==> config.mk <==
export PLATFORM = asap7
export DESIGN_NAME = varint_zz_decoder
export DESIGN_NICKNAME = d
export VERILOG_FILES = /design/src/rtl/pb_varint_pkg.sv /design/src/rtl/zigzag_unzip.sv /design/src/rtl/varint_zz_decoder.sv
export SDC_FILE = /design/constraint.sdc
export NUM_CORES = 1
export LEC_CHECK = 0
export CELL_PAD_IN_SITES_DETAIL_PLACEMENT = 1
export CELL_PAD_IN_SITES_GLOBAL_PLACEMENT = 2
export CORE_ASPECT_RATIO = 1.2
export CORE_MARGIN = 1
export CORE_UTILIZATION = 28
export CORNER = BC
export DETAILED_ROUTE_END_ITERATION = 8
export DONT_BUFFER_PORTS = 1
export PLACE_DENSITY = 0.59
export SLEW_MARGIN = 10
export SYNTH_ARGS = -nofsm -noshare
export SYNTH_HDL_FRONTEND = slang
export SYNTH_SLANG_ARGS = --single-unit
==> constraint.sdc <==
# times in ps, capacitances in fF
create_clock -name clk -period 244 [get_ports clk]
set_input_delay 73.2 -clock clk [delete_from_list [all_inputs] [get_ports clk]]
set_output_delay 73.2 -clock clk [all_outputs]
set_load 2 [all_outputs]
==> src/rtl/pb_varint_pkg.sv <==
// Shared types and constants for the protobuf varint receive path.
package pb_varint_pkg;

  localparam int VARINT_MAX_BYTES = 10;

  typedef enum logic [1:0] {
    ACCUM,
    EMIT,
    DRAIN
  } varint_state_t;

  typedef logic [63:0] pb_word_t;

endpackage

==> src/rtl/zigzag_unzip.sv <==
// Combinational varint value decode: optional zigzag, optional 32-bit
// (sint32 / int32) sign extension.
module zigzag_unzip
  import pb_varint_pkg::*;
(
  input  pb_word_t acc,
  input  logic     zz_en,
  input  logic     is_32,
  output pb_word_t out_val
);

  logic [31:0] t32;

  // Select between raw, int32, sint64 and sint32 interpretations.
  always_comb begin
    t32 = (acc[31:0] >> 1) ^ {32{acc[0]}};
    if (!zz_en) begin
      if (is_32) out_val = {{32{acc[31]}}, acc[31:0]};
      else       out_val = acc;
    end else begin
      if (is_32) out_val = {{32{t32[31]}}, t32};
      else       out_val = (acc >> 1) ^ {64{acc[0]}};
    end
  end

endmodule

==> src/rtl/varint_zz_decoder.sv <==
// Byte-serial protobuf varint decoder with optional zigzag decode.
// Accumulates up to MAX_BYTES wire bytes into a 64-bit value, presents it on
// a valid/ready output, and flags overlong varints (resynchronising on the
// next terminating byte).
// Optional macro VARINT_ZZ_STATS_EN adds stat_vals/stat_errs counters.
//
// Handshakes: a byte transfers on a rising edge where in_valid && in_ready;
// an output transfers on a rising edge where out_valid && out_ready. out_val
// and out_err are stable while out_valid is high and not yet accepted.
module varint_zz_decoder
  import pb_varint_pkg::*;
#(
  parameter int MAX_BYTES = VARINT_MAX_BYTES
) (
  input  logic        clk,
  input  logic        rst_n,
  input  logic        in_valid,
  input  logic [7:0]  in_byte,
  output logic        in_ready,
  input  logic        zz_en,
  input  logic        is_32,
  output logic        out_valid,
  input  logic        out_ready,
  output logic [63:0] out_val,
  output logic        out_err
`ifdef VARINT_ZZ_STATS_EN
  ,
  output logic [31:0] stat_vals,
  output logic [31:0] stat_errs
`endif
);

  localparam logic [3:0] LAST_IDX = 4'(MAX_BYTES - 1);

  varint_state_t state_q, state_d;
  pb_word_t      acc_q, acc_d;
  logic [3:0]    byte_idx_q, byte_idx_d;
  pb_word_t      out_val_q, out_val_d;
  logic          out_err_q, out_err_d;
  logic          zz_q, zz_d;
  logic          is32_q, is32_d;

  logic [6:0]    shamt;
  pb_word_t      acc_next;
  pb_word_t      dec_val;
  logic          mode_zz;
  logic          mode_32;

  // New payload bits land at 7*byte_idx; bits past 63 fall off the shift.
  always_comb begin
    shamt    = 7'(byte_idx_q) * 7'd7;
    acc_next = acc_q | (pb_word_t'(in_byte[6:0]) << shamt);
    // Byte 0 uses the live mode inputs; later bytes use the captured mode.
    mode_zz  = (byte_idx_q == 4'd0) ? zz_en : zz_q;
    mode_32  = (byte_idx_q == 4'd0) ? is_32 : is32_q;
  end

  zigzag_unzip u_unzip (
    .acc     (acc_next),
    .zz_en   (mode_zz),
    .is_32   (mode_32),
    .out_val (dec_val)
  );

  // Next-state and datapath update for the ACCUM/EMIT/DRAIN sequence.
  always_comb begin
    state_d    = state_q;
    acc_d      = acc_q;
    byte_idx_d = byte_idx_q;
    out_val_d  = out_val_q;
    out_err_d  = out_err_q;
    zz_d       = zz_q;
    is32_d     = is32_q;
    case (state_q)
      ACCUM: begin
        if (in_valid) begin
          acc_d = acc_next;
          if (byte_idx_q == 4'd0) begin
            zz_d   = zz_en;
            is32_d = is_32;
          end
          if (!in_byte[7]) begin
            state_d    = EMIT;
            out_val_d  = dec_val;
            out_err_d  = 1'b0;
            byte_idx_d = 4'd0;
          end else if (byte_idx_q == LAST_IDX) begin
            state_d    = EMIT;
            out_val_d  = '0;
            out_err_d  = 1'b1;
            byte_idx_d = 4'd0;
          end else begin
            byte_idx_d = byte_idx_q + 4'd1;
          end
        end
      end
      EMIT: begin
        if (out_ready) begin
          acc_d   = '0;
          state_d = out_err_q ? DRAIN : ACCUM;
        end
      end
      DRAIN: begin
        // Drop the tail of an overlong varint up to its terminating byte.
        if (in_valid && !in_byte[7]) state_d = ACCUM;
      end
      default: state_d = ACCUM;
    endcase
  end

  // State and datapath registers.
  always_ff @(posedge clk or negedge rst_n) begin
    if (!rst_n) begin
      state_q    <= ACCUM;
      acc_q      <= '0;
      byte_idx_q <= 4'd0;
      out_val_q  <= '0;
      out_err_q  <= 1'b0;
      zz_q       <= 1'b0;
      is32_q     <= 1'b0;
    end else begin
      state_q    <= state_d;
      acc_q      <= acc_d;
      byte_idx_q <= byte_idx_d;
      out_val_q  <= out_val_d;
      out_err_q  <= out_err_d;
      zz_q       <= zz_d;
      is32_q     <= is32_d;
    end
  end

  assign in_ready  = (state_q != EMIT);
  assign out_valid = (state_q == EMIT);
  assign out_val   = out_val_q;
  assign out_err   = out_err_q;

`ifdef VARINT_ZZ_STATS_EN
  logic [31:0] stat_vals_q, stat_vals_d;
  logic [31:0] stat_errs_q, stat_errs_d;

  // Count accepted outputs, split by error flag; both wrap naturally.
  always_comb begin
    stat_vals_d = stat_vals_q;
    stat_errs_d = stat_errs_q;
    if (state_q == EMIT && out_ready) begin
      if (out_err_q) stat_errs_d = stat_errs_q + 32'd1;
      else           stat_vals_d = stat_vals_q + 32'd1;
    end
  end

  // Statistics registers.
  always_ff @(posedge clk or negedge rst_n) begin
    if (!rst_n) begin
      stat_vals_q <= '0;
      stat_errs_q <= '0;
    end else begin
      stat_vals_q <= stat_vals_d;
      stat_errs_q <= stat_errs_d;
    end
  end

  assign stat_vals = stat_vals_q;
  assign stat_errs = stat_errs_q;
`endif

endmodule

==> qor.yml, run 1 <==
coreArea_um2: 420
vias: 8115
holdCritPathClass: "in -> async"
wire_per_inst_um: 2.77
clock-sinks: 137
ys_types: 32
dp_slack_ps: 7.58
drt_first_pass_iters: 4
placed_area_um2: 129
grt_max_degree: 138
p_leak_nw: 68.7
stdcell_count: 1108
cp_slowest_cell: "DFFASRHQNx1"
antenna_cells: 0
worstPathArrival_ps: 284
critical_path_buf_inv_count: 2
yosys.area.top_type: "DFFASRHQNx1"
cts_hold_buf: 0
start_kind: "register"
drive_gt1_share_pct: 24.9
max_freq_mhz: 4230
end_kind: "register"
cts_root_buffer: "BUFx8"
die_height_um: 24.6
final_util_pct: 32.5
grt_pass1_vias: 7546
min_period_ps: 236
synthTopCellsByArea: "DFFASRHQNx1, OAI21x1, XNOR2x2"
ant_nets: 0
ys_ff_latch: 137
drv_cap: 0
crit_path_frequent_cell: "BUFx6f"
io_buffers: 0
synth_xor_xnor_area_share_pct: 8.79
grt_pass1_wl_mm: 4.62
setup_viol: 0
worst_clock_skew_ps: 9.72
finalCritPeriodShare_pct: 96.9
drt_iter0_markers: 214
tightest_slew_ps: 246
cpPeakStageDelay_ps: 47
cts_tree: "built"
criticalPathCategory: "reg -> reg"
chipWidth_um: 20.8
row_count: 83
io_pins: 81
syn_avg_cell_area_um2: 0.150
clk_path_buf_depth: 2
cpLargestDelayFamily: "simple AND/OR/NAND/NOR gates"
synth_warnings: 1
synth-adder-area-share_pct: 0
hold_violations: 0
netlist_instances: 793
clk_pin_slew_worst_paths_ps: 10
fillers: 2223
final-max-slew-violation-count: 0
synth-simple-area-share_pct: 7.00
cts_buffers: 17
grt_use_total_pct: 7.37
clkLatencyLatePin_ps: 67
dp_cells: 1075
wl_m2_mm: 1.21
cp.required_ps: 291
power.density_mw_per_mm2: 36300
fin_hold_ws_ps: 1.57
wl_m4_um: 178
syn_area_um2: 119
rsz0062_at_grt: "false"
ys_seq_area_share_pct: 43.7
h-tree-depth: 4
slew_headroom_pct: 23.1
nNetsFinal: 943
route.m3.wl_mm: 1.61
stdcell_area_um2: 136
final_cell_mix: "DFFASRHQNx1, TIEHIx1, INVx1, OAI21x1, AO21x1"
areaGrowthSynthToFinish_pct: 14.8
routed_wl_mm: 3.07
cp_cell_sequence: "AND4x1, BUFx6f, OR2x6, AND2x4, OA21x2, BUFx6f, AO221x1, OAI21x1"
vdd_drop_max_v: 0.00949
overflow: 0
outcome: "completed"
die_area_um2: 511
final.setup.tns_ps: 0
total_power_mw: 4.95
place_congestion: 0.538
fin_ws_ps: 7.66
start_util_pct: 28.3
synth-compound-area-share_pct: 30.9
cp_max_fo: 26
synth_comb_area_leader: "compound AO/OA/AOI/OAI gates"
drc_errors: 0
synth_top_area_share_pct: 43.7
vias_per_cell: 7.32
place_hpwl_mm: 2.13
==> per-layer routing <==
metal	part of all wire [%]	vias to the layer above	global-route usage, %
M1	-	2932	-
M5	2.4	0	1.81
M4	5.8	66	2.35
M6	0	0	0
M3	52	301	15.5
M7	0	-	0
M2	39	4816	16.1
==> cell families after synthesis <==
family                 count (synthesis)
AO/OA/AOI/OAI                        314
other                                  1
buffers and inverters                190
XOR/XNOR                              65
AND/OR/NAND/NOR                       86
flip-flops                           137
==> flip-flops by register name, indices dropped and copies added (netlist names) <==
register / cells
acc_q: 64
byte_idx_q: 4
is32_q: 1
out_err: 1
out_val: 64
state_q: 2
zz_q: 1
==> final timing paths <==
check                               from           to  slack (ps)  cells past startpoint
max reg2reg                byte_idx_q[3]  out_val[49]           8                      8
min reg2reg                  out_val[30]  out_val[30]          38                      1
max                        byte_idx_q[3]  out_val[49]           8                      8
min                                rst_n  out_val[36]           2                      0
max in group asynchronous          rst_n     acc_q[6]         170                      0
min in group clk              in_byte[2]    acc_q[37]          11                      1
==> synthesized netlist by cell type (all sizes together) <==
library cell,n
AO221,37
AND5,10
AND3,6
NAND2,14
OA211,24
OAI22,42
AND4,17
AOI221,1
OR4,3
AO21,58
INV,114
AND2,8
AO32,26
NOR2,9
OR2,6
AO33,1
OR3,13
AOI21,4
XOR2,24
OAI21,79
TIEHI,1
BUF,76
OA21,42
DFFASRHQN,137
XNOR2,41
==> worst reg2reg max path, stage by stage, from the launching register on <==
cell	delay, ps
DFFASRHQNx1	47
AND4x1	17
BUFx6f	19
OR2x6	31
AND2x4	22
OA21x2	24
BUFx6f	20
AO221x1	34
OAI21x1	7
==> report_power, final <==
group | switching, mW | internal, mW
logic | 1.27 | 1.06
registers | 0.237 | 1.21
clock network | 0.412 | 0.756
==> cell type report <==
| cell class | count | area (um^2) | share of cell area [%] |
|---|---|---|---|
| multi-input cells | 465 | 55.5 | 40.7 |
| flip-flops and latches | 137 | 51.9 | 38.1 |
| clock buffers | 23 | 6.27 | 4.60 |
| repair buffers | 57 | 6.09 | 4.47 |
| tie cells | 137 | 5.99 | 4.39 |
| inverters | 114 | 4.99 | 3.66 |
| well taps | 166 | 4.84 | 3.55 |
| clock inverters | 9 | 0.758 | 0.556 |
==> timing repair <==
action | 4_1_cts | 5_1_grt
setup buffers | 0 | 1
endpoints found under the setup margin | 0 | 19
resized for setup | 0 | 3
Note: power is estimated with default switching activity, not from simulation.
==> run 2, diff against run 1 <==
--- a/config.mk
+++ b/config.mk
@@ -5,15 +5,16 @@
 export SDC_FILE = /design/constraint.sdc
 export NUM_CORES = 1
 export LEC_CHECK = 0
+export ABC_AREA = 1
 export CELL_PAD_IN_SITES_DETAIL_PLACEMENT = 1
 export CELL_PAD_IN_SITES_GLOBAL_PLACEMENT = 2
 export CORE_ASPECT_RATIO = 1.2
 export CORE_MARGIN = 1
-export CORE_UTILIZATION = 28
+export CORE_UTILIZATION = 25
 export CORNER = BC
 export DETAILED_ROUTE_END_ITERATION = 8
 export DONT_BUFFER_PORTS = 1
-export PLACE_DENSITY = 0.59
+export PLACE_DENSITY = 0.56
 export SLEW_MARGIN = 10
 export SYNTH_ARGS = -nofsm -noshare
 export SYNTH_HDL_FRONTEND = slang
==> qor.yml, run 2 <==
grt_pass1_vias: 8986  # was 7,546
rr_endpoint: "out_val[34]"  # was out_val[49]
row_count: 95  # was 83
end_kind: "register"  # unchanged
final_cell_mix: "OAI21x1, INVx1, DFFASRHQNx1, TIEHIx1, NAND2x1"  # was DFFASRHQNx1, TIEHIx1, INVx1, OAI21x1, AO21x1
cts_buffers: 17  # unchanged
stdcell_area_um2: 159  # was 136 um^2
routed_wl_mm: 3.90  # was 3.07 mm
io_buffers: 0  # unchanged
netlist_instances: 1066  # was 793
synth_top_area_share_pct: 37.6  # was 43.7%
criticalPathCategory: "reg -> reg"  # unchanged
cp_max_fo: 18  # was 26
clk_path_buf_depth: 2  # unchanged
stdcell_count: 1423  # was 1,108
tightest_slew_ps: 271  # was 246 ps
wire_per_inst_um: 2.74  # was 2.77 um
r2r_slack_ps: 12  # was 8 ps
clkLatencyLatePin_ps: 62  # was 67 ps
rsz0062_at_grt: "false"  # unchanged
cpPeakStageDelay_ps: 50  # was 47 ps
multi_input_area_um2: 72.9  # was 55.5 um^2
p_leak_nw: 78.9  # was 68.7 nW
holdCritPathClass: "in -> async"  # unchanged
min_period_ps: 232  # was 236 ps
cts_root_buffer: "BUFx8"  # unchanged
grt_max_degree: 138  # unchanged
cts_tree: "built"  # unchanged
areaGrowthSynthToFinish_pct: 15.2  # was 14.8%
overflow: 0  # unchanged
synthTopCellsByArea: "DFFASRHQNx1, OAI21x1, NAND2x1"  # was DFFASRHQNx1, OAI21x1, XNOR2x2
synthArstFlopShare_pct: 100  # unchanged
antenna_cells: 0  # unchanged
ys_seq_area_share_pct: 37.6  # was 43.7%
worstPathArrival_ps: 277  # was 284 ps
io_pins: 81  # unchanged
max_freq_mhz: 4300  # was 4230 MHz
combPwrFrac_pct: 60.1  # was 47.1%
cp.required_ps: 289  # was 291 ps
vdd_drop_max_v: 0.0132  # was 0.00949 V
syn_avg_cell_area_um2: 0.129  # was 0.150 um^2
p_seq_share_pct: 20.6  # was 29.3%
synth_warnings: 1  # unchanged
seqCellArea_um2: 51.9  # unchanged
drv_cap: 0  # unchanged
finalCritPeriodShare_pct: 95.3  # was 96.9%
synth_commonest_cells: "OAI21x1, INVx1, DFFASRHQNx1, NAND2x1, NOR2x1"  # was DFFASRHQNx1, INVx1, OAI21x1, AO21x1, BUFx2
start_util_pct: 25.1  # was 28.3%
coreArea_um2: 549  # was 420 um^2
yosys.area.top_type: "DFFASRHQNx1"  # unchanged
grt_pass1_wl_mm: 5.82  # was 4.62 mm
drc_errors: 0  # unchanged
vias: 9501  # was 8,115
cp_slowest_cell: "DFFASRHQNx1"  # unchanged
fillers: 2965  # was 2,223
start_kind: "register"  # unchanged
final.setup.tns_ps: 0  # unchanged
h-tree-depth: 4  # unchanged
hold_violations: 0  # unchanged
p_sw_mw: 3.01  # was 1.92 mW
switching_share_pct: 47.7  # was 38.8%
slew_headroom_pct: 15.2  # was 23.1%
die_area_um2: 650  # was 511 um^2
worst_clock_skew_ps: 5.21  # was 9.72 ps
grt_use_total_pct: 7.46  # was 7.37%
r2r_start: "byte_idx_q[0]"  # was byte_idx_q[3]
drive_gt1_share_pct: 16.5  # was 24.9%
vias_per_cell: 6.68  # was 7.32
final-max-slew-violation-count: 0  # unchanged
cts_resized: 0  # unchanged
ff2ff_path_depth: 9  # was 8
clk_pin_slew_worst_paths_ps: 10  # about the same
setup_viol: 0  # unchanged
die_height_um: 27.7  # was 24.6 um
synthMostInstantiatedCell: "OAI21x1"  # was DFFASRHQNx1
ys_types: 29  # was 32
drt_first_pass_iters: 4  # unchanged
placed_area_um2: 151  # was 129 um^2
dp_cells: 1386  # was 1,075
power.density_mw_per_mm2: 39700  # was 36,300 mW/mm^2
total_power_mw: 6.31  # was 4.95 mW
chipWidth_um: 23.4  # was 20.8 um
syn_area_um2: 138  # was 119 um^2
final_common_cell: "OAI21x1"
place_congestion: 0.545  # was 0.538
nNetsFinal: 1234  # was 943
outcome: "completed"  # unchanged
cp_cell_sequence: "NAND2x2, INVx1, NAND2x1, OAI21x1, BUFx6f, BUFx6f, NAND3x1, AOI21x1, OAI21x1"  # was AND4x1, BUFx6f, OR2x6, AND2x4, OA21x2, BUFx6f, AO221x1, OAI21x1
place_hpwl_mm: 2.89  # was 2.13 mm
clock-sinks: 137  # unchanged
drt_iter0_markers: 142  # was 214
p_clk_share_pct: 19.3  # was 23.6%
internal_power_mw: 3.30  # was 3.03 mW
ant_nets: 0  # unchanged
ys_ff_latch: 137  # unchanged
synthFlopType: "DFFASRHQNx1"  # unchanged
-- run 2: changes by cell type after synthesis, moves of 23 or more --
| cell | before | now |
|---|---|---|
| NOR2x1 | 9 | 99 |
| AOI21x1 | 4 | 70 |
| XNOR2x2 | 41 | 0 |
| OA211x2 | 24 | 1 |
| INVx1 | 114 | 166 |
| OAI22x1 | 42 | 2 |
| OAI21x1 | 79 | 198 |
| NAND3x1 | 0 | 31 |
| NAND2x1 | 13 | 121 |
| AND2x2 | 7 | 36 |
| AO32x1 | 26 | 0 |
| AO221x1 | 37 | 0 |
-- run 2: kinds of logic (layout without fill, tap and decap cells) --
kind of cell | after synthesis | count (layout) | share of synthesized area [%]
AO/OA/AOI/OAI | 374 | 374 | 30.0
XOR/XNOR | 12 | 12 | 1.40
buffers and inverters | 236 | 267 | 9.50
flip-flops | 137 | 137 | 37.6
other | 1 | 137 | 0.0317
AND/OR/NAND/NOR | 306 | 306 | 21.5
-- run 2: power by group through the flow --
stage / registers [mW] / logic (mW) / clock network (mW)
final: 1.30 / 3.79 / 1.22
after global routing: 1.31 / 4.02 / 1.27
after CTS: 1.30 / 3.83 / 1.24
after detailed placement: 1.32 / 3.83 / 0
after global placement: 1.32 / 3.82 / 0
after floorplan: 1.30 / 3.23 / 0
-- run 2: metrics by stage --
step	setup WS (ps)	utilization, %	hold WS, ps
6_report	11.5	29.0	5.16
2_1_floorplan	22.2	-	38.1
5_1_grt	2.63	29.0	2.49
3_3_place_gp	16.4	27.6	39.1
4_1_cts	6.65	28.9	0.369
3_5_place_dp	10.9	27.6	39.5
-- run 2: cell type report --
class | count | area share [%]
Clock inverter | 4 | 0.202
Tap cell | 190 | 3.49
Clock buffer | 28 | 4.40
Multi-Input combinational cell | 692 | 45.9
Tie cell | 137 | 3.77
Inverter | 167 | 4.62
Sequential cell | 137 | 32.7
Timing Repair Buffer | 68 | 4.97
-- run 2: worst max-delay path by stage --
stage | from | to | slack [ps] | depth (start not counted)
floorplan | in_valid | out_val[12] | 22 | 7
global placement | byte_idx_q[2] | out_val[34] | 16 | 8
detailed placement | byte_idx_q[0] | out_val[0] | 11 | 7
CTS | state_q[1] | in_ready | 7 | 3
global route | byte_idx_q[0] | out_val[34] | 3 | 9
finish | byte_idx_q[0] | out_val[34] | 12 | 9
-- run 2: layer usage --
layer  global-route usage [%]  routed length [um]  vias up  part of all wire [%]
M5                       1.73                  95        0                   2.4
M2                       16.7                1620     5582                    42
M7                          0                   0        -                     0
M1                          -                   -     3563                     -
M3                       15.4                1940      293                    50
M4                       2.54                 240       63                   6.2
M6                          0                   0        0                     0
-- run 2: critical path: cells and delay by family, from the launching register on --
family / cells / cell delay, ps
and+or+nand+nor: 3 / 59
buffers and inverters: 3 / 57
DFF: 1 / 50
AOI/OAI and AO/OA: 3 / 37
-- run 2: repair_timing --
item                                    CTS  global route
hold buffers                              2             0
endpoints found under the hold margin     2             0
endpoints found under the setup margin    0             3
setup buffers                             0             3
